This run uses the ASAP7 PDK with modified .lib files. The gates' delay, capacitance and power values were changed, so the results differ from those of the original ASAP7. The other PDK files (.lef, .gds, wire RC) are unchanged.

## config.mk

```make
export PLATFORM = asap7
export DESIGN_NAME = mem_port_arbiter
export DESIGN_NICKNAME = d
export VERILOG_FILES = /design/src/rtl/mem_port_arbiter.sv
export SDC_FILE = /design/constraint.sdc
export NUM_CORES = 1
export LEC_CHECK = 0
export ABC_AREA = 1
export BUFFER_PORTS_ARGS = -buffer_cell BUFx2_ASAP7_75t_R
export CAP_MARGIN = 20
export CORE_UTILIZATION = 44
export CORNER = WC
export DETAILED_ROUTE_END_ITERATION = 12
export PLACE_DENSITY_LB_ADDON = 0.08
export SLEW_MARGIN = 20
export SYNTH_ARGS = -nofsm -noshare
export SYNTH_HDL_FRONTEND = slang
export SYNTH_SLANG_ARGS = --single-unit
export WC_NLDM_LIB_FILES = /design/modified/asap7sc7p5t_AO_RVT_SS_nldm_211120.lib /design/modified/asap7sc7p5t_INVBUF_RVT_SS_nldm_220122.lib /design/modified/asap7sc7p5t_OA_RVT_SS_nldm_211120.lib /design/modified/asap7sc7p5t_SIMPLE_RVT_SS_nldm_211120.lib /design/modified/asap7sc7p5t_SEQ_RVT_SS_nldm_220123.lib
```

## constraint.sdc

```tcl
# times in ps, capacitances in fF
create_clock -name clk_i -period 290 [get_ports clk_i]
set_input_delay 29 -clock clk_i [delete_from_list [all_inputs] [get_ports clk_i]]
set_output_delay 29 -clock clk_i [all_outputs]
set_load 3 [all_outputs]
```

## src/rtl/mem_port_arbiter.sv

```systemverilog
// mem_port_arbiter
//   Shares one single-port synchronous memory between the instruction-fetch
//   requester (if_*) and the load/store requester (d_*). One transaction is
//   outstanding at a time. The fixed memory read latency is sequenced here, and
//   read data is returned from registers.
//
//   Build option: ARB_ROUND_ROBIN_EN
//     defined   - simultaneous requests alternate winners. Data wins first after
//                 reset.
//     undefined - data has fixed priority. Fetch is forced to win after
//                 STARVE_MAX consecutive losses.
//
//   Ports
//     clk_i, rst_ni                    rising-edge clock, async active-low reset
//     if_req_i, if_addr_i              fetch request / address
//     if_gnt_o                         fetch grant (combinational, IDLE only)
//     if_rvalid_o, if_rdata_o          fetch response pulse / registered data
//     d_req_i, d_we_i, d_addr_i,
//     d_wdata_i                        data request, 1=store, address, store data
//     d_gnt_o                          data grant (combinational, IDLE only)
//     d_rvalid_o, d_rdata_o            data response pulse / registered data
//                                      (d_rdata_o is 0 for stores)
//     mem_en_o, mem_we_o,
//     mem_addr_o, mem_wdata_o          memory strobe, write enable, address and
//                                      write data; all are 0 outside a grant cycle
//     mem_rdata_i                      memory read data, valid MEM_LAT cycles
//                                      after mem_en_o
//
//   state  | meaning
//   IDLE   | accept and grant one request, then strobe the memory
//   WAIT   | count down the memory latency, then capture read data
//   RESP   | pulse the winner's rvalid for one cycle
module mem_port_arbiter #(
  parameter int unsigned AW         = 32,
  parameter int unsigned DW         = 32,
  parameter int unsigned MEM_LAT    = 1,
  parameter int unsigned STARVE_MAX = 3
) (
  input  logic          clk_i,
  input  logic          rst_ni,
  input  logic          if_req_i,
  input  logic [AW-1:0] if_addr_i,
  output logic          if_gnt_o,
  output logic          if_rvalid_o,
  output logic [DW-1:0] if_rdata_o,
  input  logic          d_req_i,
  input  logic          d_we_i,
  input  logic [AW-1:0] d_addr_i,
  input  logic [DW-1:0] d_wdata_i,
  output logic          d_gnt_o,
  output logic          d_rvalid_o,
  output logic [DW-1:0] d_rdata_o,
  output logic          mem_en_o,
  output logic          mem_we_o,
  output logic [AW-1:0] mem_addr_o,
  output logic [DW-1:0] mem_wdata_o,
  input  logic [DW-1:0] mem_rdata_i
);

  typedef enum logic [1:0] {S_IDLE, S_WAIT, S_RESP} state_e;

  localparam int unsigned LW = 2;
  localparam logic [LW-1:0] LAT_INIT = LW'(MEM_LAT - 1);

  state_e        state_q, state_d;
  logic [LW-1:0] lat_q, lat_d;
  logic          win_d_q, win_d_d;   // 1: data requester owns the transaction
  logic          store_q, store_d;
  logic [DW-1:0] if_rdata_q, if_rdata_d;
  logic [DW-1:0] d_rdata_q, d_rdata_d;
  logic          grant_if, grant_d, pick_d;

`ifdef ARB_ROUND_ROBIN_EN
  logic          last_d_q, last_d_d; // last grant went to data
`else
  localparam int unsigned SW = (STARVE_MAX < 2) ? 1 : $clog2(STARVE_MAX + 1);
  localparam logic [SW-1:0] STARVE_LIM = SW'(STARVE_MAX);
  logic [SW-1:0] starve_q, starve_d;
`endif

  always_comb begin
    state_d    = state_q;
    lat_d      = lat_q;
    win_d_d    = win_d_q;
    store_d    = store_q;
    if_rdata_d = if_rdata_q;
    d_rdata_d  = d_rdata_q;
    grant_if   = 1'b0;
    grant_d    = 1'b0;
    pick_d     = 1'b0;
`ifdef ARB_ROUND_ROBIN_EN
    last_d_d   = last_d_q;
`else
    starve_d   = starve_q;
`endif

    case (state_q)
      S_IDLE: begin
`ifdef ARB_ROUND_ROBIN_EN
        pick_d = (if_req_i && d_req_i) ? !last_d_q : d_req_i;
`else
        pick_d = (if_req_i && d_req_i) ? (starve_q != STARVE_LIM) : d_req_i;
        // Only a data win against a waiting fetch counts as a fetch loss.
        // A loss at the limit cannot occur, because fetch wins there.
        if (if_req_i && d_req_i && pick_d) starve_d = starve_q + 1'b1;
        else                               starve_d = '0;
`endif
        // Grants are held off while reset is asserted, so reset never
        // strobes the memory.
        if (rst_ni && (if_req_i || d_req_i)) begin
          grant_d  = pick_d;
          grant_if = !pick_d;
          win_d_d  = pick_d;
          store_d  = pick_d && d_we_i;
          lat_d    = LAT_INIT;
          state_d  = S_WAIT;
`ifdef ARB_ROUND_ROBIN_EN
          last_d_d = pick_d;
`endif
        end
      end
      S_WAIT: begin
        if (lat_q == '0) begin
          if (win_d_q) d_rdata_d  = store_q ? '0 : mem_rdata_i;
          else         if_rdata_d = mem_rdata_i;
          state_d = S_RESP;
        end else begin
          lat_d = lat_q - 1'b1;
        end
      end
      S_RESP:  state_d = S_IDLE;
      default: state_d = S_IDLE;
    endcase
  end

  always_ff @(posedge clk_i or negedge rst_ni) begin
    if (!rst_ni) begin
      state_q    <= S_IDLE;
      lat_q      <= '0;
      win_d_q    <= 1'b0;
      store_q    <= 1'b0;
      if_rdata_q <= '0;
      d_rdata_q  <= '0;
`ifdef ARB_ROUND_ROBIN_EN
      last_d_q   <= 1'b0;
`else
      starve_q   <= '0;
`endif
    end else begin
      state_q    <= state_d;
      lat_q      <= lat_d;
      win_d_q    <= win_d_d;
      store_q    <= store_d;
      if_rdata_q <= if_rdata_d;
      d_rdata_q  <= d_rdata_d;
`ifdef ARB_ROUND_ROBIN_EN
      last_d_q   <= last_d_d;
`else
      starve_q   <= starve_d;
`endif
    end
  end

  assign if_gnt_o    = grant_if;
  assign d_gnt_o     = grant_d;
  assign mem_en_o    = grant_if | grant_d;
  assign mem_we_o    = grant_d & d_we_i;
  assign mem_addr_o  = grant_d ? d_addr_i : (grant_if ? if_addr_i : '0);
  assign mem_wdata_o = grant_d ? d_wdata_i : '0;
  assign if_rvalid_o = (state_q == S_RESP) && !win_d_q;
  assign d_rvalid_o  = (state_q == S_RESP) && win_d_q;
  assign if_rdata_o  = if_rdata_q;
  assign d_rdata_o   = d_rdata_q;

endmodule

```

## asap7_excerpts/config.mk

```make
# From asap7/config.mk (excerpt)
# A value set with ?= is a default, which the design's own settings replace.
export DONT_USE_CELLS          = *x1p*_ASAP7* *xp*_ASAP7*
export DONT_USE_CELLS          += SDF* ICG*
export MIN_ROUTING_LAYER       ?= M2
export MIN_CLK_ROUTING_LAYER   ?= M4
export MAX_ROUTING_LAYER       ?= M7
```

## asap7_excerpts/tech.lef

```lef
# From asap7/lef/asap7_tech_1x_201209.lef (excerpt)
LAYER M1
  TYPE ROUTING ;
  DIRECTION VERTICAL ;
  PITCH 0.036 ;
  WIDTH 0.018 ;
END M1
LAYER M2
  TYPE ROUTING ;
  DIRECTION HORIZONTAL ;
  WIDTH 0.018 ;
  PITCH 0.045 0.036 ;
END M2
LAYER M3
  TYPE ROUTING ;
  DIRECTION VERTICAL ;
  PITCH 0.036 ;
  WIDTH 0.018 ;
END M3
LAYER M4
  TYPE ROUTING ;
  DIRECTION HORIZONTAL ;
  PITCH 0.048 ;
  WIDTH 0.024 ;
END M4
LAYER M5
  TYPE ROUTING ;
  DIRECTION VERTICAL ;
  PITCH 0.048 ;
  WIDTH 0.024 ;
END M5
LAYER M6
  TYPE ROUTING ;
  DIRECTION HORIZONTAL ;
  PITCH 0.064 ;
  WIDTH 0.032 ;
END M6
LAYER M7
  TYPE ROUTING ;
  DIRECTION VERTICAL ;
  PITCH 0.064 ;
  WIDTH 0.032 ;
  TYPE ROUTING ;
  DIRECTION VERTICAL ;
END M7
# From asap7/lef/asap7sc7p5t_28_R_1x_220121a.lef (excerpt)
SITE asap7sc7p5t
  CLASS CORE ;
  SIZE 0.054 BY 0.270 ;
END asap7sc7p5t
```

## asap7_excerpts/setRC.tcl

```tcl
# From asap7/setRC.tcl (excerpt)
# kohm/um and fF/um, for estimates until the routed wires are extracted.
set_layer_rc -layer M2 -resistance 4.62311E-02 -capacitance 1.84542E-01
set_layer_rc -layer M3 -resistance 3.63251E-02 -capacitance 1.53955E-01
set_layer_rc -layer M4 -resistance 2.03083E-02 -capacitance 1.89434E-01
set_layer_rc -layer M5 -resistance 1.93005E-02 -capacitance 1.71593E-01
set_layer_rc -layer M6 -resistance 1.18619E-02 -capacitance 1.76146E-01
set_layer_rc -layer M7 -resistance 1.25311E-02 -capacitance 1.47030E-01
set_wire_rc -signal -resistance 3.23151E-02 -capacitance 1.73323E-01
set_wire_rc -clock -resistance 5.13971E-02 -capacitance 1.44549E-01
```

## asap7_excerpts/modified/cells.lib

```liberty
/* Modified .lib (not the original ASAP7 values) */
/* Excerpt of the modified library that the flow read. Cells: for some kinds of gate, the type with
   the most total area after synthesis of the first run. It also covers part of the worst setup path
   after layout of the first run. Some of that path's arcs have their delay table, with only the
   index points near the path's slews and loads. Where several tables fit an arc's edges, the
   slowest sets its delay; tables that set no delay on this path are left out. The other tables are
   samples, cut to their first index points. All files have the units and conditions of the first.
   Other cells, attributes and tables are omitted. */
/* /design/modified/asap7sc7p5t_AO_RVT_SS_nldm_211120.lib (modified) */
library (asap7sc7p5t_AO_RVT_SS_nldm_211120) {
  delay_model : table_lookup;
  capacitive_load_unit (1,ff);
  leakage_power_unit : "1pW";
  time_unit : "1ps";
  voltage_unit : "1V";
  input_threshold_pct_fall : 50;
  input_threshold_pct_rise : 50;
  nom_voltage : 0.63;
  output_threshold_pct_fall : 50;
  output_threshold_pct_rise : 50;
  slew_lower_threshold_pct_fall : 10;
  slew_lower_threshold_pct_rise : 10;
  slew_upper_threshold_pct_fall : 90;
  slew_upper_threshold_pct_rise : 90;
  lu_table_template (delay_template_7x7_x1) {
    variable_1 : input_net_transition;
    variable_2 : total_output_net_capacitance;
  }
  cell (AO21x1_ASAP7_75t_R) {
    area : 0.08748;
    leakage_power () {
      value : 2536.96;
    }
    pin (Y) {
      direction : output;
      function : "(A1 * A2) + (B)";
      timing () {
        related_pin : "A1";
        timing_sense : positive_unate;
        timing_type : combinational;
        cell_rise (delay_template_7x7_x1) {
          index_1 ("5, 10");
          index_2 ("0.72, 1.44, 2.88");
          values ( \
            "17.9072, 21.7177, 28.7382", \
            "18.8236, 22.6364, 29.6558" \
          );
        }
      }
    }
    pin (A1) {
      direction : input;
      capacitance : 0.550521;
    }
    pin (A2) {
      direction : input;
      capacitance : 0.56523;
    }
    pin (B) {
      direction : input;
      capacitance : 0.566181;
    }
  }
}
/* /design/modified/asap7sc7p5t_INVBUF_RVT_SS_nldm_220122.lib (modified) */
library (asap7sc7p5t_INVBUF_RVT_SS_nldm_211120) {
  lu_table_template (delay_template_7x7_x1) {
    variable_1 : input_net_transition;
    variable_2 : total_output_net_capacitance;
  }
  power_lut_template (power_template_7x7_x1) {
    variable_1 : input_transition_time;
    variable_2 : total_output_net_capacitance;
  }
  cell (BUFx12f_ASAP7_75t_R) {
    area : 0.26244;
    leakage_power () {
      value : 17538.9;
    }
    pin (Y) {
      direction : output;
      function : "A";
    }
    pin (A) {
      direction : input;
      capacitance : 2.80677;
    }
  }
  cell (BUFx3_ASAP7_75t_R) {
    area : 0.08748;
    pin (Y) {
      direction : output;
      function : "A";
      timing () {
        related_pin : "A";
        timing_sense : positive_unate;
        timing_type : combinational;
        cell_fall (delay_template_7x7_x1) {
          index_1 ("5, 10, 20");
          index_2 ("2.88, 5.76, 11.52");
          values ( \
            "23.1142, 27.7583, 35.9335", \
            "24.4512, 29.0762, 37.27", \
            "27.4506, 32.0869, 40.2875" \
          );
        }
      }
    }
    pin (A) {
      direction : input;
      capacitance : 0.758142;
    }
  }
  cell (INVx1_ASAP7_75t_R) {
    area : 0.04374;
    leakage_power () {
      value : 1152.67;
    }
    pin (Y) {
      direction : output;
      function : "!A";
      timing () {
        related_pin : "A";
        timing_sense : negative_unate;
        timing_type : combinational;
        cell_rise (delay_template_7x7_x1) {
          index_1 ("5, 10, 20");
          index_2 ("0.72, 1.44");
          values ( \
            "11.5258, 16.963", \
            "13.5784, 19.0531", \
            "17.6436, 23.2334" \
          );
        }
      }
      internal_power () {
        related_pin : "A";
        rise_power (power_template_7x7_x1) {
          index_1 ("5, 10");
          index_2 ("0.72, 1.44");
          values ( \
            "0.116013, 0.117804", \
            "0.112696, 0.115249" \
          );
        }
      }
    }
    pin (A) {
      direction : input;
      capacitance : 0.804485;
    }
  }
}
/* /design/modified/asap7sc7p5t_OA_RVT_SS_nldm_211120.lib (modified) */
library (asap7sc7p5t_OA_RVT_SS_nldm_211120) {
  lu_table_template (delay_template_7x7_x1) {
    variable_1 : input_net_transition;
    variable_2 : total_output_net_capacitance;
  }
  power_lut_template (power_template_7x7_x1) {
    variable_1 : input_transition_time;
    variable_2 : total_output_net_capacitance;
  }
  cell (OAI21x1_ASAP7_75t_R) {
    area : 0.11664;
    leakage_power () {
      value : 3455.67;
    }
    pin (Y) {
      direction : output;
      function : "(!A1 * !A2) + (!B)";
      internal_power () {
        related_pin : "B";
        when : "(!A1 * A2)";
        rise_power (power_template_7x7_x1) {
          index_1 ("5, 10, 20");
          index_2 ("0.72, 1.44, 2.88");
          values ( \
            "0.380057, 0.384812, 0.388985", \
            "0.373302, 0.378047, 0.384774", \
            "0.364191, 0.370583, 0.375067" \
          );
        }
      }
    }
    pin (A1) {
      direction : input;
      capacitance : 1.29558;
    }
    pin (A2) {
      direction : input;
      capacitance : 1.1017;
    }
    pin (B) {
      direction : input;
      capacitance : 1.47113;
    }
  }
  cell (OAI22x1_ASAP7_75t_R) {
    area : 0.1458;
    pin (Y) {
      direction : output;
      function : "(!A1 * !A2) + (!B1 * !B2)";
      timing () {
        related_pin : "A2";
        timing_sense : negative_unate;
        timing_type : combinational;
        when : "(!A1 * B1 * !B2)";
        cell_fall (delay_template_7x7_x1) {
          index_1 ("20, 40, 80");
          index_2 ("0.72, 1.44");
          values ( \
            "12.1284, 14.3811", \
            "15.7133, 18.7189", \
            "20.6319, 24.7764" \
          );
        }
      }
    }
    pin (A1) {
      direction : input;
      capacitance : 1.24283;
    }
    pin (A2) {
      direction : input;
      capacitance : 1.41724;
    }
    pin (B1) {
      direction : input;
      capacitance : 1.13422;
    }
    pin (B2) {
      direction : input;
      capacitance : 1.30847;
    }
  }
}
/* /design/modified/asap7sc7p5t_SIMPLE_RVT_SS_nldm_211120.lib (modified) */
library (asap7sc7p5t_SIMPLE_RVT_SS_nldm_211120) {
  lu_table_template (delay_template_7x7_x1) {
    variable_1 : input_net_transition;
    variable_2 : total_output_net_capacitance;
  }
  cell (AND3x1_ASAP7_75t_R) {
    area : 0.08748;
    leakage_power () {
      value : 2035.53;
    }
    pin (Y) {
      direction : output;
      function : "(A * B * C)";
      timing () {
        related_pin : "A";
        timing_sense : positive_unate;
        timing_type : combinational;
        cell_rise (delay_template_7x7_x1) {
          index_1 ("5, 10");
          index_2 ("0.72, 1.44, 2.88");
          values ( \
            "26.8613, 31.7477, 40.225", \
            "27.8752, 32.7329, 41.2344" \
          );
        }
      }
    }
    pin (A) {
      direction : input;
      capacitance : 0.652915;
    }
    pin (B) {
      direction : input;
      capacitance : 0.608248;
    }
    pin (C) {
      direction : input;
      capacitance : 0.607308;
    }
  }
  cell (NAND2x1_ASAP7_75t_R) {
    area : 0.08748;
    leakage_power () {
      value : 1458.46;
    }
    pin (Y) {
      direction : output;
      function : "(!A) + (!B)";
    }
    pin (A) {
      direction : input;
      capacitance : 0.841658;
    }
    pin (B) {
      direction : input;
      capacitance : 0.841244;
    }
  }
  cell (NAND2x2_ASAP7_75t_R) {
    area : 0.1458;
    pin (Y) {
      direction : output;
      function : "(!A) + (!B)";
      timing () {
        related_pin : "A";
        timing_sense : negative_unate;
        timing_type : combinational;
        cell_rise (delay_template_7x7_x1) {
          index_1 ("20, 40, 80, 160");
          index_2 ("2.88, 5.76");
          values ( \
            "30.1815, 41.548", \
            "39.2396, 50.8639", \
            "52.9427, 67.9175", \
            "72.0346, 92.39" \
          );
        }
      }
    }
    pin (A) {
      direction : input;
      capacitance : 1.63001;
    }
    pin (B) {
      direction : input;
      capacitance : 1.73896;
    }
  }
  cell (NOR2x1_ASAP7_75t_R) {
    area : 0.08748;
    leakage_power () {
      value : 1555.41;
    }
    pin (Y) {
      direction : output;
      function : "(!A * !B)";
    }
    pin (A) {
      direction : input;
      capacitance : 1.26928;
    }
    pin (B) {
      direction : input;
      capacitance : 1.29013;
    }
  }
  cell (NOR2x2_ASAP7_75t_R) {
    area : 0.1458;
    pin (Y) {
      direction : output;
      function : "(!A * !B)";
      timing () {
        related_pin : "B";
        timing_sense : negative_unate;
        timing_type : combinational;
        cell_fall (delay_template_7x7_x1) {
          index_1 ("40, 80");
          index_2 ("2.88, 5.76, 11.52");
          values ( \
            "16.1141, 21.1415, 29.8746", \
            "21.9249, 28.8691, 39.3484" \
          );
        }
      }
    }
    pin (A) {
      direction : input;
      capacitance : 2.44368;
    }
    pin (B) {
      direction : input;
      capacitance : 2.60175;
    }
  }
  cell (TIEHIx1_ASAP7_75t_R) {
    area : 0.04374;
    leakage_power () {
      value : 1.23009;
    }
    pin (H) {
      direction : output;
      function : "1";
    }
  }
}
/* /design/modified/asap7sc7p5t_SEQ_RVT_SS_nldm_220123.lib (modified) */
library (asap7sc7p5t_SEQ_RVT_SS_nldm_220123) {
  lu_table_template (delay_template_7x7) {
    variable_1 : input_net_transition;
    variable_2 : total_output_net_capacitance;
  }
  power_lut_template (passive_power_template_7x1) {
    variable_1 : input_transition_time;
  }
  cell (DFFASRHQNx1_ASAP7_75t_R) {
    area : 0.37908;
    leakage_power () {
      value : 8969.83;
    }
    pin (QN) {
      direction : output;
      function : "IQN";
      timing () {
        related_pin : "CLK";
        timing_sense : non_unate;
        timing_type : rising_edge;
        cell_fall (delay_template_7x7) {
          index_1 ("20, 40");
          index_2 ("0.72, 1.44, 2.88");
          values ( \
            "82.4438, 91.4205, 105.056", \
            "89.0729, 98.0486, 111.693" \
          );
        }
      }
    }
    pin (CLK) {
      direction : input;
      capacitance : 0.564177;
      internal_power () {
        when : "(!D * !RESETN * !SETN * !QN)";
        rise_power (passive_power_template_7x1) {
          index_1 ("5, 10");
          values ( \
            "0.275948, 0.273905" \
          );
        }
      }
    }
    pin (D) {
      direction : input;
      capacitance : 0.686154;
    }
    pin (RESETN) {
      direction : input;
      capacitance : 0.915233;
    }
    pin (SETN) {
      direction : input;
      capacitance : 1.33433;
    }
    ff (IQN,IQNN) {
      clear : "!SETN";
      clocked_on : "CLK";
      next_state : "!D";
      preset : "!RESETN";
    }
  }
}
```

# results with the modified .lib
---- Yosys cells after proc, flatten, opt, wreduce, memory -nomap -nowiden ----
Index checks and enable logic that the tools add are counted.
operators by class
  add/subtract/negate cells ............... 2
  equal/unequal tests ..................... 6
  mux-type cells .......................... 16
  bitwise gates (word level) .............. 3
  reductions and logical operators ........ 17
operators with widths
  operator             number
  $mux 32              4
  $mux 2               5
  $reduce_and 3->1     3
  $ne 2x2->1 const B   4
  $pmux 2 s2           2
  $logic_and 1x1->1    6
  $mux 1               5
  $logic_not 2->1      2
  $reduce_and 2->1     2
  $add 2x1->2 const B  1
  $eq 2x1->1 const B   1
  $eq 2x2->1 const B   1
  $logic_not 1->1      2
  $reduce_bool 2->1    1
  $sub 2x1->2 const B  1
  $and 1x1->1          1
  $logic_or 1x1->1     1
  $not 1->1            1
  $or 1x1->1           1
word-level totals
  bits in registers ....................... 72
  input bits .............................. 133
  output and inout bits ................... 134

---- Logic depth before layout (Yosys ltp) ----
Gate-level depths: netlist of the first run.
  word-level depth ........................ 7
  depth in mapped cells ................... 7

---- Worst setup path before layout of the first run ----
OpenSTA, ideal clock, no wires.
  kind .................................... flip-flop to output port
  from .................................... register state_q[0]
  to ...................................... output mem_addr_o[10]
  arrival ................................. 299.5 ps
  path slack .............................. -38.5 ps
  stages on the path, launching flop included .. 6
  cell sequence ........................... DFFASRHQNx1 -> NAND2x2 -> NOR2x2 -> OAI21x1 -> BUFx6f -> OAI22x1
between the ends
  longest elaborated chain between the ends .. 4
  elaborated cells between the ends (all ways) .. 5
ends and longest elaborated chain
  item                    line  text
  from (decl)             65    state_e state_q, state_d;
  from (signal assigned)  150   state_q <= state_d;
  $logic_not 2->1 *       97    case (state_q)
  $mux 1                  97
  $mux 32                 168   assign mem_addr_o = grant_d ? d_addr_i : (grant_if ? if_addr_i : '0);
  $mux 32 *               168
  to (decl)               55    output logic [AW-1:0] mem_addr_o,
Mark *: on every way between the ends. The rest lies on a longest branch, timed or not.

---- Worst setup path after layout of the first run ----
  from .................................... register state_q[0]
  to ...................................... output mem_addr_o[12]
The elaborated chain is that of the path after synthesis.

---- The excerpt's cells in the synthesized netlist of the first run ----
cells by type
  library cell                   number  area (um2)
  DFFASRHQNx1                    72      27.294
  OAI21x1                        132     15.396
  INVx1                          166     7.261
  OAI22x1                        32      4.666
  AND3x1                         35      3.062
  NAND2x1                        34      2.974
  BUFx12f                        6       1.575
  BUFx3                          8       0.700
  NOR2x1                         6       0.525
  NAND2x2                        2       0.292
  NOR2x2                         2       0.292
  AO21x1                         2       0.175
  TIEHIx1                        1       0.044
  types not in the excerpt (11)  35      3.951
  total                          533     68.205

---- Slew, load and delay along the final worst setup path of the first run ----
Loads are pin plus wire capacitance. Wire resistance can move a delay away from a plain table lookup.
start of the path
  kind .................................... flip-flop to output port
  clock arrival at the launching flip-flop .. 79.3 ps
arc by arc
  library cell  arc        edge in and out  wire delay to the input (ps)  input slew (ps)  fanout  output load (fF)  cell delay (ps)
  DFFASRHQNx1   CLK to QN  rise to fall     0.0                           34.3             2       2.36              104.8
  NAND2x2       A to Y     fall to rise     0.2                           53.2             2       3.42              46.1
  NOR2x2        B to Y     rise to fall     0.3                           51.9             5       6.20              23.9
  OAI21x1       B to Y     fall to rise     0.7                           27.2             5       7.10              25.8
  BUFx10        A to Y     rise to rise     0.7                           81.9             8       12.15             47.4
  OAI22x1       A2 to Y    rise to fall     1.2                           24.4             1       1.21              14.5
  BUFx3         A to Y     fall to fall     0.2                           17.5             1       3.40              27.3
end of the path
  arrival ................................. 372.7 ps
  data required time ...................... 261.0 ps
  path slack .............................. -111.7 ps

# results with the modified .lib
==> results of run 1 <==
==> critical path: cells and delay by family (launching register included) <==
family / cells / cell delay, ps
buffers and inverters: 2 / 75
DFF: 1 / 105
and+or+nand+nor: 2 / 70
AOI/OAI and AO/OA: 2 / 40
==> flip-flops by register name, indices dropped and copies added, names as in the netlist <==
signal	cells
lat_q	2
starve_q	2
state_q	2
d_rdata_o	32
if_rdata_o	32
win_d_q	1
store_q	1
==> routing by layer <==
metal | part of all wire | track usage | routed length (um)
M7 | 0 | 0 | 0
M6 | 0 | 0 | 0
M5 | 0.085 | 0.06051 | 167
M4 | 0.15 | 0.07148 | 302
M3 | 0.46 | 0.2165 | 901
M2 | 0.30 | 0.2129 | 593
==> how the worst min path moves through the flow <==
| stage | startpoint | endpoint | slack [ps] |
|---|---|---|---|
| 2_1_floorplan | rst_ni | d_rdata_o[0]$_DFFE_PN0P_ | 2 |
| 3_3_place_gp | rst_ni | d_rdata_o[29]$_DFFE_PN0P_ | 21 |
| 3_5_place_dp | rst_ni | d_rdata_o[29]$_DFFE_PN0P_ | 22 |
| 4_1_cts | mem_rdata_i[24] | if_rdata_o[24]$_DFFE_PN0P_ | 8 |
| 5_1_grt | mem_rdata_i[0] | if_rdata_o[0]$_DFFE_PN0P_ | 5 |
| 6_report | mem_rdata_i[24] | if_rdata_o[24]$_DFFE_PN0P_ | 8 |
==> cell usage in the layout, fill, tap and decap left out, types with 2 or more instances in the layout <==
cell         synthesis  routed
BUFx12f              6       3
BUFx3                8      48
AO21x1               2       2
INVx3                1       2
DFFASRHQNx1         72      72
BUFx5                0       3
OAI22x1             32      32
INVx2                0       8
BUFx10               0       8
OAI21x1            132     132
INVx1              166     159
NAND2x2              2       3
NAND3x2              2       2
BUFx2               13     299
NOR2x2               2       2
AND3x1              35      19
BUFx24               0       2
BUFx4                0       9
TIEHIx1              1      72
NAND2x1             34      33
NOR2x1               6       6
AND2x2               4       3
AND3x2               0      15
INVx5                0       2
OA21x2               2       2
BUFx6f               8      27
BUFx4f               1       4
==> layout make-up <==
| cell class | count | share of cell area |
|---|---|---|
| clock inverter | 4 | 0.003168 |
| sequential | 72 | 0.2579 |
| clock buffer | 12 | 0.01805 |
| multi-input combinational | 256 | 0.2777 |
| timing repair buffer | 393 | 0.3175 |
| tie | 72 | 0.02976 |
| inverter | 168 | 0.07108 |
| tap | 90 | 0.02480 |
==> cell families (layout without fill, tap and decap cells) <==
logic type	after synthesis	count (layout)
buf+inv	204	577
compound gates	170	170
simple gates	86	86
flops	72	72
other cells	1	72
==> stage by stage <==
step	util	worst slack, ps
2_1_floorplan	-	-38.50
3_3_place_gp	0.6188	-18.68
3_5_place_dp	0.6188	-22.30
4_1_cts	0.6829	-110.2
5_1_grt	0.7014	-124.7
6_report	0.7014	-111.7
==> power by group through the flow <==
stage,Combinational [W],Sequential (W),Clock (W)
after floorplan,0.000621,0.000530,0
after global placement,0.000839,0.000532,0
after detailed placement,0.000847,0.000532,0
after CTS,0.000882,0.000524,0.000237
after global routing,0.000936,0.000531,0.000246
final,0.000896,0.000526,0.000235
==> what timing repair did <==
item / CTS / global route
setup endpoints to repair: 135 / 146
setup buffers: 5 / 5
hold buffers: 71 / 0
pin swaps: 20 / 6
cloned: 7 / 2
gates resized for setup: 58 / 59
endpoints found under the hold margin: 98 / 0
==> parameters.txt, run 1 <==
Parameter                              Value

Setup path
  Data required time of the worst path    261 ps
  Library cell contributing the largest single delay on the critical path    DFFASRHQNx1
  Worst-case reg-to-reg path depth    10
  Startpoint class of the critical path    flip-flop
  Capture instance of the worst register-to-register path    d_rdata_o[0]$_DFFE_PN0P_
  Worst setup path startpoint    state_q[0]$_DFFE_PN0P_
  Critical path class    flip-flop to primary output
  Reg-to-reg startpoint    state_q[1]$_DFFE_PN0P_
  R2r setup slk    -66 ps
  Critical path, cell by cell    NAND2x2, NOR2x2, OAI21x1, BUFx10, OAI22x1, BUFx3
  Nature of the critical path endpoint    primary output
  Critical path peak fanout    8
  Arr. time, crit path    373 ps
  Last element of the critical path    mem_addr_o[12]
  Maximum single-stage delay on the critical path    105 ps

Die
  Num ports    267
  Total number of placement rows    45
  Initial Util    0.4520
  Core area    150.9 sq um
  Die extent in x    14.45 um
  Die area    208.8 sq um
  Die height    14.45 um

Finish
  Total inserted antenna cells    0
  Total of fill cells in the finished design    851
  Register area    27.29 sq um
  Non-Filler Instances    1,067
  Multi-input gate area    29.39 sq um
  Proportion of layout cells with a drive suffix above 1    0.4585
  Area growth from synthesis to layout    55.17%
  Number of nets in the finished design    1,105
  Final std cell area, no fill    105.8 sq um

Pwr
  Relative contribution of the clock network to total power    0.142
  Peak ir drop on the vdd network    4.492 mV
  Net switching share of the total power    0.4054
  Internal power    0.0009831 W
  Total power    0.001657 W
  Power share of the combinational group    0.541
  Power spent charging and discharging nets    0.0006718 W
  Part of the power in registers    0.318
  Power density of the placed cells    15,660 nW/um^2
  Static Leak    2122 nW

Timing
  Worst relative slew slack    0.2392
  Worst-case setup margin in the final layout    -111.7 ps
  TNS Setup    -10,762 ps
  Slew of the pin with the lowest slew margin    243.4 ps
  Final Hold Viols    0
  Final critical delay including setup and external delays    401.7 ps
  Post-route worst hold slack    7.844 ps
  Setup Skew    5.752 ps
  Final period util    1.385
  Maximum clock rate    2489 MHz
  Setup repair after global routing missed its margin    yes
  Max Slew Vio Count    0
  Total of endpoints with negative setup slack in the final report    140

Yosys
  Most frequently used flop master after synthesis    DFFASRHQNx1
  Area fraction of the dominant cell type after synthesis    0.4002
  Asr flop ratio synth    1.000
  Count of yosys warnings during synthesis    1
  Cell count after synthesis    533
  Netlist area before placement    68.21 sq um
  Dominant cell type by area after synthesis    DFFASRHQNx1
  Simple-Gate Fraction of Synth Area    0.1208
  Largest family of logic cells by synthesized area    compound AO/OA/AOI/OAI gates
  Flop and latch count out of synthesis    72
  Area contributors post-synth    DFFASRHQNx1 40%, OAI21x1 23%, INVx1 11%
  Fraction of the yosys area taken by sequential cells    0.4002
  Post-synthesis xor/xnor area fraction    0
  Library cells used by synthesis    24
  Area share of fa/ha/maj cells after synthesis    0
  Share of the synthesized area in compound gates (AO/OA/AOI/OAI)    0.3035
  List of most frequent post-synthesis cells    166 x INVx1, 132 x OAI21x1, 72 x DFFASRHQNx1
  Cell with the most instances after synthesis    INVx1
  Post-Syn Area per Cell    0.1280 sq um

GRT
  Global Route Usage Sum    0.1133
  Global route total overflow    0
  Largest net degree at the start of global routing    72
  Number of global-route vias before repair    6,222
  First-pass GRT wire length    3.037 mm

Detailed routing
  Number of nets with antenna violations after detailed routing    0
  Number of vias after detailed routing    6,398
  Average detailed-routed wire length per instance    1.841 um
  First-iteration detailed-routing DRC count    60
  Drt pass-1 iters    3
  Number of design rule violations left after detail routing    0
  Wirelength, routed    1.964 mm
  Per-cell via count in the routed design    5.996

Placement
  Total placed instance area    93.38 sq um
  Number of I/O port buffers    266
  DP HPWL    1.457 mm
  Cells after DPL    961
  Routability Congestion    0.6132

Status
  Failing checks    setup timing
  Result of the run    finished, violations left

Clock tree
  Clock slew at reported path FFs    39 ps
  Number of clock sinks    72
  Total number of H-tree levels    3
  CTS Buffer Depth    2
  Clock tree from TritonCTS    built
  Root buf cell    BUFx4
  Number of CTS-inserted buffers    9
  Worst-Skew Late Latency    80 ps

Hold path
  Type of the tightest min-delay check    primary input to flip-flop
  Number of cells on the worst hold path    5

Flow run
  Count of max-cap constraint violations    0
Power figures use the tool's default switching activity.
==> run 2, diff against run 1 <==
- CORE_UTILIZATION: 44 -> 23
# results with the modified .lib
==> run 2 against run 1 <==
The run still ends with setup timing unresolved. Critical endpoint is now mem_wdata_o[18]. Combinational power up 2.7%. Final area up 2.0%. Global-route usage down 3.9 points. Fmax down 1.1%. Highest routed layer unchanged.
==> parameters.txt, run 2 (synthesis gave the netlist of run 1 again) <==
Parameter                              Value

Status
  Result of the run    finished, violations left
  Failing checks    setup timing

Detailed routing
  Number of design rule violations left after detail routing    0
  M4 WL    308 um
  First-iteration detailed-routing DRC count    69
  Drt pass-1 iters    4
  Average detailed-routed wire length per instance    1.996 um
  Number of nets with antenna violations after detailed routing    0
  M2 routed wirelength after detailed routing    818 um
  M3 wire length    996 um
  Top routing layer in use    M5
  Wirelength, routed    2.227 mm
  Per-cell via count in the routed design    5.720
  Number of vias after detailed routing    6,384

Placement
  Routability Congestion    0.5549
  Number of I/O port buffers    266
  DP HPWL    1.656 mm

Timing
  Total of endpoints with negative setup slack in the final report    136
  Final Hold Viols    0
  Final period util    1.401
  TNS Setup    -13,127 ps
  Worst relative slew slack    0.4333
  Worst-case setup margin in the final layout    -116.1 ps
  Setup repair after global routing missed its margin    yes
  Setup Skew    6.577 ps
  Slew of the pin with the lowest slew margin    181.3 ps
  Max Slew Vio Count    0
  Maximum clock rate    2462 MHz
  Post-route worst hold slack    4.600 ps
  Final critical delay including setup and external delays    406.1 ps

Finish
  Leading cell type in the layout, fill and taps excluded    BUFx2
  Number of nets in the finished design    1,119
  Top library cells by usage in the layout, fill and taps aside    308 x BUFx2, 154 x INVx1, 132 x OAI21x1, 72 x DFFASRHQNx1, 72 x TIEHIx1
  Area growth from synthesis to layout    58.32%
  Proportion of layout cells with a drive suffix above 1    0.4707
  Final core occ    0.3697
  Total inserted antenna cells    0

Clock tree
  Worst-Skew Late Latency    81 ps
  Clock tree from TritonCTS    built
  Clock slew at reported path FFs    34 ps
  Root buf cell    BUFx4
  CTS Buffer Depth    2
  Total number of H-tree levels    3
  Number of clock sinks    72
  Number of CTS-inserted buffers    9

Setup path
  Worst setup path startpoint    state_q[0]$_DFFE_PN0P_
  Data required time of the worst path    261 ps
  Reg-to-reg startpoint    state_q[1]$_DFFE_PN0P_
  Maximum single-stage delay on the critical path    107 ps
  Critical path class    flip-flop to primary output
  Library cell contributing the largest single delay on the critical path    DFFASRHQNx1
  Arr. time, crit path    377 ps
  Startpoint class of the critical path    flip-flop
  Critical path peak fanout    17
  Critical path, cell by cell    NAND2x2, NOR2x2, BUFx2, BUFx6f, AND3x1, BUFx2
  Crit path top cell by count    BUFx2
  Nature of the critical path endpoint    primary output

GRT
  Number of global-route vias before repair    6,389
  Global route total overflow    0
  Largest net degree at the start of global routing    58
  First-pass GRT wire length    3.394 mm
  Global Route Usage Sum    0.07416

Pwr
  Static Leak    2158 nW
  Power density of the placed cells    15,200 nW/um^2
  Peak ir drop on the vdd network    3.741 mV

Flow run
  Count of max-cap constraint violations    0

Die
  Initial Util    0.2335
  Die height    19.22 um
  Die extent in x    19.22 um
  Num ports    267
  Die area    369.4 sq um
  Core area    292.1 sq um
  Total number of placement rows    63

Hold path
  Type of the tightest min-delay check    primary input to async pin
[run 2: cell types whose count changed in the layout (fill, tap and decap cells not counted), sizes merged]
cell	before	now
BUF	405	420
INV	172	170
[run 2: report_power, final]
group	switching [W]	internal [W]	total [W]	leakage, nW
sequential	0.0000440	0.000483	0.000527	369
clock	0.0000984	0.0000963	0.000195	47.1
combinational	0.000533	0.000385	0.000920	1740
[run 2: area by class of cell]
cell class,instances,area [sq um]
repair buffers,407,35.05
clock buffers,13,1.618
flip-flops and latches,72,27.29
multi-input cells,256,29.45
well taps,126,3.674
inverters,168,7.611
fillers,1540,184.1
clock inverters,2,0.1312
tie cells,72,3.149
[run 2: per-stage QoR]
step | total power (W) | cell area [sq um] | instances | setup slack (ps)
detailed placement | 0.001397 | 95.24 | 1007 | -29.54
floorplan | 0.001152 | 71.91 | 604 | -38.50
global route | 0.001704 | 108.0 | 1116 | -138.3
finish | 0.001642 | 108.0 | 1116 | -116.1
global placement | 0.001392 | 95.24 | 1007 | -28.80
CTS | 0.001645 | 107.0 | 1113 | -121.7
[run 2: critical path, delay by kind of cell (launching register included)]
family	cells	cell delay, ps
buffers and inverters	3	91
flip-flops	1	107
AND/OR/NAND/NOR	3	94
[run 2: what timing repair did]
| item | CTS | global route |
|---|---|---|
| hold buffers | 67 | 0 |
| pin swaps | 0 | 7 |
| gates cloned | 11 | 2 |
| endpoints found under the setup margin | 136 | 150 |
| setup buffers | 14 | 3 |
| resized for setup | 105 | 23 |
| endpoints found under the hold margin | 80 | 0 |
[run 2: layer usage]
metal / vias up / global-route usage
M7: - / 0
M6: 0 / 0
M5: 0 / 0.02612
M4: 110 / 0.04901
M3: 418 / 0.1385
M2: 3387 / 0.1527
M1: 2469 / -
[run 2: final timing paths]
| path | end | slack, ps | depth (start not counted) |
|---|---|---|---|
| worst max register to register | d_rdata_o[23]$_DFFE_PN0P_ | -95 | 11 |
| max in group asynchronous | d_rdata_o[27]$_DFFE_PN0P_ | 211 | 3 |
| worst min register to register | if_rdata_o[4]$_DFFE_PN0P_ | 93 | 3 |
| worst min-delay path | if_rdata_o[11]$_DFFE_PN0P_ | 5 | 3 |
| min in group clk_i | starve_q[0]$_DFFE_PN0P_ | 6 | 4 |
| worst max-delay path | mem_wdata_o[18] | -116 | 6 |
==> run 3, diff against run 2 <==
- CORE_ASPECT_RATIO: unset -> 0.75
# results with the modified .lib
==> run 3 against run 2 <==
The run still ends with setup timing unresolved. Flip-flop and latch count unchanged. Largest power group unchanged. Non-clock buffer count down 11. Die area up 0.19%. Via count down 2.9%. Count of clock-buffer cells in the layout down 1. Sequential share of layout area up 0.44 points. Routed wire length down 2.1%. Register-to-register slack better by 32 ps. Critical path depth unchanged. Highest routed layer unchanged. Critical endpoint is now mem_addr_o[18].
==> parameters.txt, run 3 (synthesis gave the netlist of run 1 again) <==
Parameter                              Value

Detailed routing
  Drt pass-1 iters    4
  Average detailed-routed wire length per instance    2.010 um
  First-iteration detailed-routing DRC count    58
  Top routing layer in use    M5
  Number of vias after detailed routing    6,197
  Number of nets with antenna violations after detailed routing    0
  Number of design rule violations left after detail routing    0
  M3 wire length    920 um
  M4 WL    269 um
  Wirelength, routed    2.181 mm
  Per-cell via count in the routed design    5.712
  M2 routed wirelength after detailed routing    824 um

Setup path
  Critical path, cell by cell    NAND2x2, NOR2x2, OAI21x1, BUFx6f, OAI22x1, BUFx3
  Library cell contributing the largest single delay on the critical path    DFFASRHQNx1
  Nature of the critical path endpoint    primary output
  Data required time of the worst path    261 ps
  Arr. time, crit path    370 ps
  Critical path peak fanout    11
  Startpoint class of the critical path    flip-flop
  Critical path's top delay family    flip-flops
  Maximum single-stage delay on the critical path    108 ps
  Critical path class    flip-flop to primary output
  Crit path buffers/inverters    2

Pwr
  Static Leak    2102 nW
  Internal power    0.0009307 W
  Net switching share of the total power    0.4138
  Peak ir drop on the vdd network    4.086 mV
  Power spent charging and discharging nets    0.0006586 W
  Part of the power in registers    0.331
  Power share of the combinational group    0.570
  Power density of the placed cells    15,000 nW/um^2
  Relative contribution of the clock network to total power    0.099

Finish
  Final core occ    0.3673
  Proportion of layout cells with a drive suffix above 1    0.4585
  Final std cell area, no fill    106.1 sq um
  Leading cell type in the layout, fill and taps excluded    BUFx2
  Total of fill cells in the finished design    1,575
  Total inserted antenna cells    0
  Area growth from synthesis to layout    55.60%
  Number of nets in the finished design    1,108
  Top library cells by usage in the layout, fill and taps aside    296 x BUFx2, 159 x INVx1, 132 x OAI21x1, 72 x DFFASRHQNx1, 72 x TIEHIx1

GRT
  First-pass GRT wire length    3.264 mm
  Global route total overflow    0
  Number of global-route vias before repair    5,968
  Global Route Usage Sum    0.07142
  Largest net degree at the start of global routing    48

Status
  Result of the run    finished, violations left
  Failing checks    setup timing

Timing
  Total of endpoints with negative setup slack in the final report    136
  Final period util    1.375
  Final Hold Viols    0
  Max Slew Vio Count    0
  Maximum clock rate    2508 MHz
  Post-route worst hold slack    9.595 ps
  Final critical delay including setup and external delays    398.8 ps
  Setup Skew    5.787 ps
  Slew of the pin with the lowest slew margin    169.7 ps
  Worst-case setup margin in the final layout    -108.8 ps
  Worst relative slew slack    0.4698
  Setup repair after global routing missed its margin    yes

Clock tree
  CTS Buffer Depth    2
  Worst-Skew Late Latency    80 ps
  Root buf cell    BUFx4
  Number of clock sinks    72
  Number of CTS-inserted buffers    9
  Total number of H-tree levels    3
  Clock slew at reported path FFs    29 ps
  Clock tree from TritonCTS    built

Hold path
  Type of the tightest min-delay check    primary input to flip-flop

Placement
  Routability Congestion    0.5445
  Post-Place Setup Slack    -26.85 ps
  Total placed instance area    94.42 sq um
  Number of I/O port buffers    266
  DP HPWL    1.647 mm

Die
  Num ports    267
  Total number of placement rows    54
  Initial Util    0.2360
  Die area    370.1 sq um
  Core area    288.9 sq um
  Die extent in x    21.88 um
  Die height    16.91 um

Flow run
  Count of max-cap constraint violations    0
[run 3: cell count changes in the layout (fill, tap and decap cells not counted), sizes merged]
cell,before,now
INV,170,169
BUF,420,408
[run 3: power groups by stage]
stage               logic (W)  registers (W)  clock network [W]
floorplan            0.000621       0.000530                  0
finish               0.000907       0.000527           0.000158
global placement     0.000867       0.000531                  0
global route         0.000955       0.000531           0.000170
detailed placement   0.000865       0.000531                  0
CTS                  0.000916       0.000524           0.000163
[run 3: per-stage QoR]
stage,total power (W),TNS [ps],std cells
after floorplan,0.001152,-3588,604
after global placement,0.001398,-2531,984
after detailed placement,0.001396,-2380,984
after CTS,0.001602,-10786,1083
after global routing,0.001655,-12312,1085
final,0.001591,-10306,1085
[run 3: worst paths after layout]
path / start / endpoint / slack, ps / depth (start not counted)
max: state_q[0]$_DFFE_PN0P_ / mem_addr_o[18] / -109 / 6
min: d_req_i / starve_q[0]$_DFFE_PN0P_ / 10 / 4
max reg2reg: state_q[1]$_DFFE_PN0P_ / d_rdata_o[5]$_DFFE_PN0P_ / -64 / 9
min reg2reg: if_rdata_o[27]$_DFFE_PN0P_ / if_rdata_o[27]$_DFFE_PN0P_ / 92 / 3
max in group asynchronous: rst_ni / d_rdata_o[16]$_DFFE_PN0P_ / 112 / 5
min in group asynchronous: rst_ni / if_rdata_o[30]$_DFFE_PN0P_ / 22 / 4
[run 3: area by class of cell]
cell class | count | area, sq um | area share
timing repair buffer | 396 | 34.28 | 0.3230
multi-input combinational | 256 | 29.45 | 0.2775
sequential | 72 | 27.29 | 0.2572
inverter | 168 | 7.523 | 0.07089
tap | 108 | 3.149 | 0.02967
tie | 72 | 3.149 | 0.02967
clock buffer | 12 | 1.225 | 0.01154
clock inverter | 1 | 0.05832 | 0.0005495
[run 3: what timing repair did]
action / CTS / global route
gates cloned: 13 / 0
hold buffers: 67 / 1
gates resized for setup: 68 / 45
setup endpoints to repair: 136 / 146
endpoints found under the hold margin: 103 / 1
setup buffers: 6 / 1
pin swaps: 1 / 1
[run 3: routing by layer]
layer / vias to the layer above / global-route usage
M6: 0 / 0
M4: 180 / 0.04751
M2: 3176 / 0.1496
M7: - / 0
M1: 2445 / -
M5: 0 / 0.03346
M3: 396 / 0.1244
[run 3: tightest hold or removal path: cells and delay by family]
| kind | cells | cell delay (ps) |
|---|---|---|
| compound gates | 1 | 25 |
| buf+inv | 1 | 24 |
| simple gates | 2 | 35 |
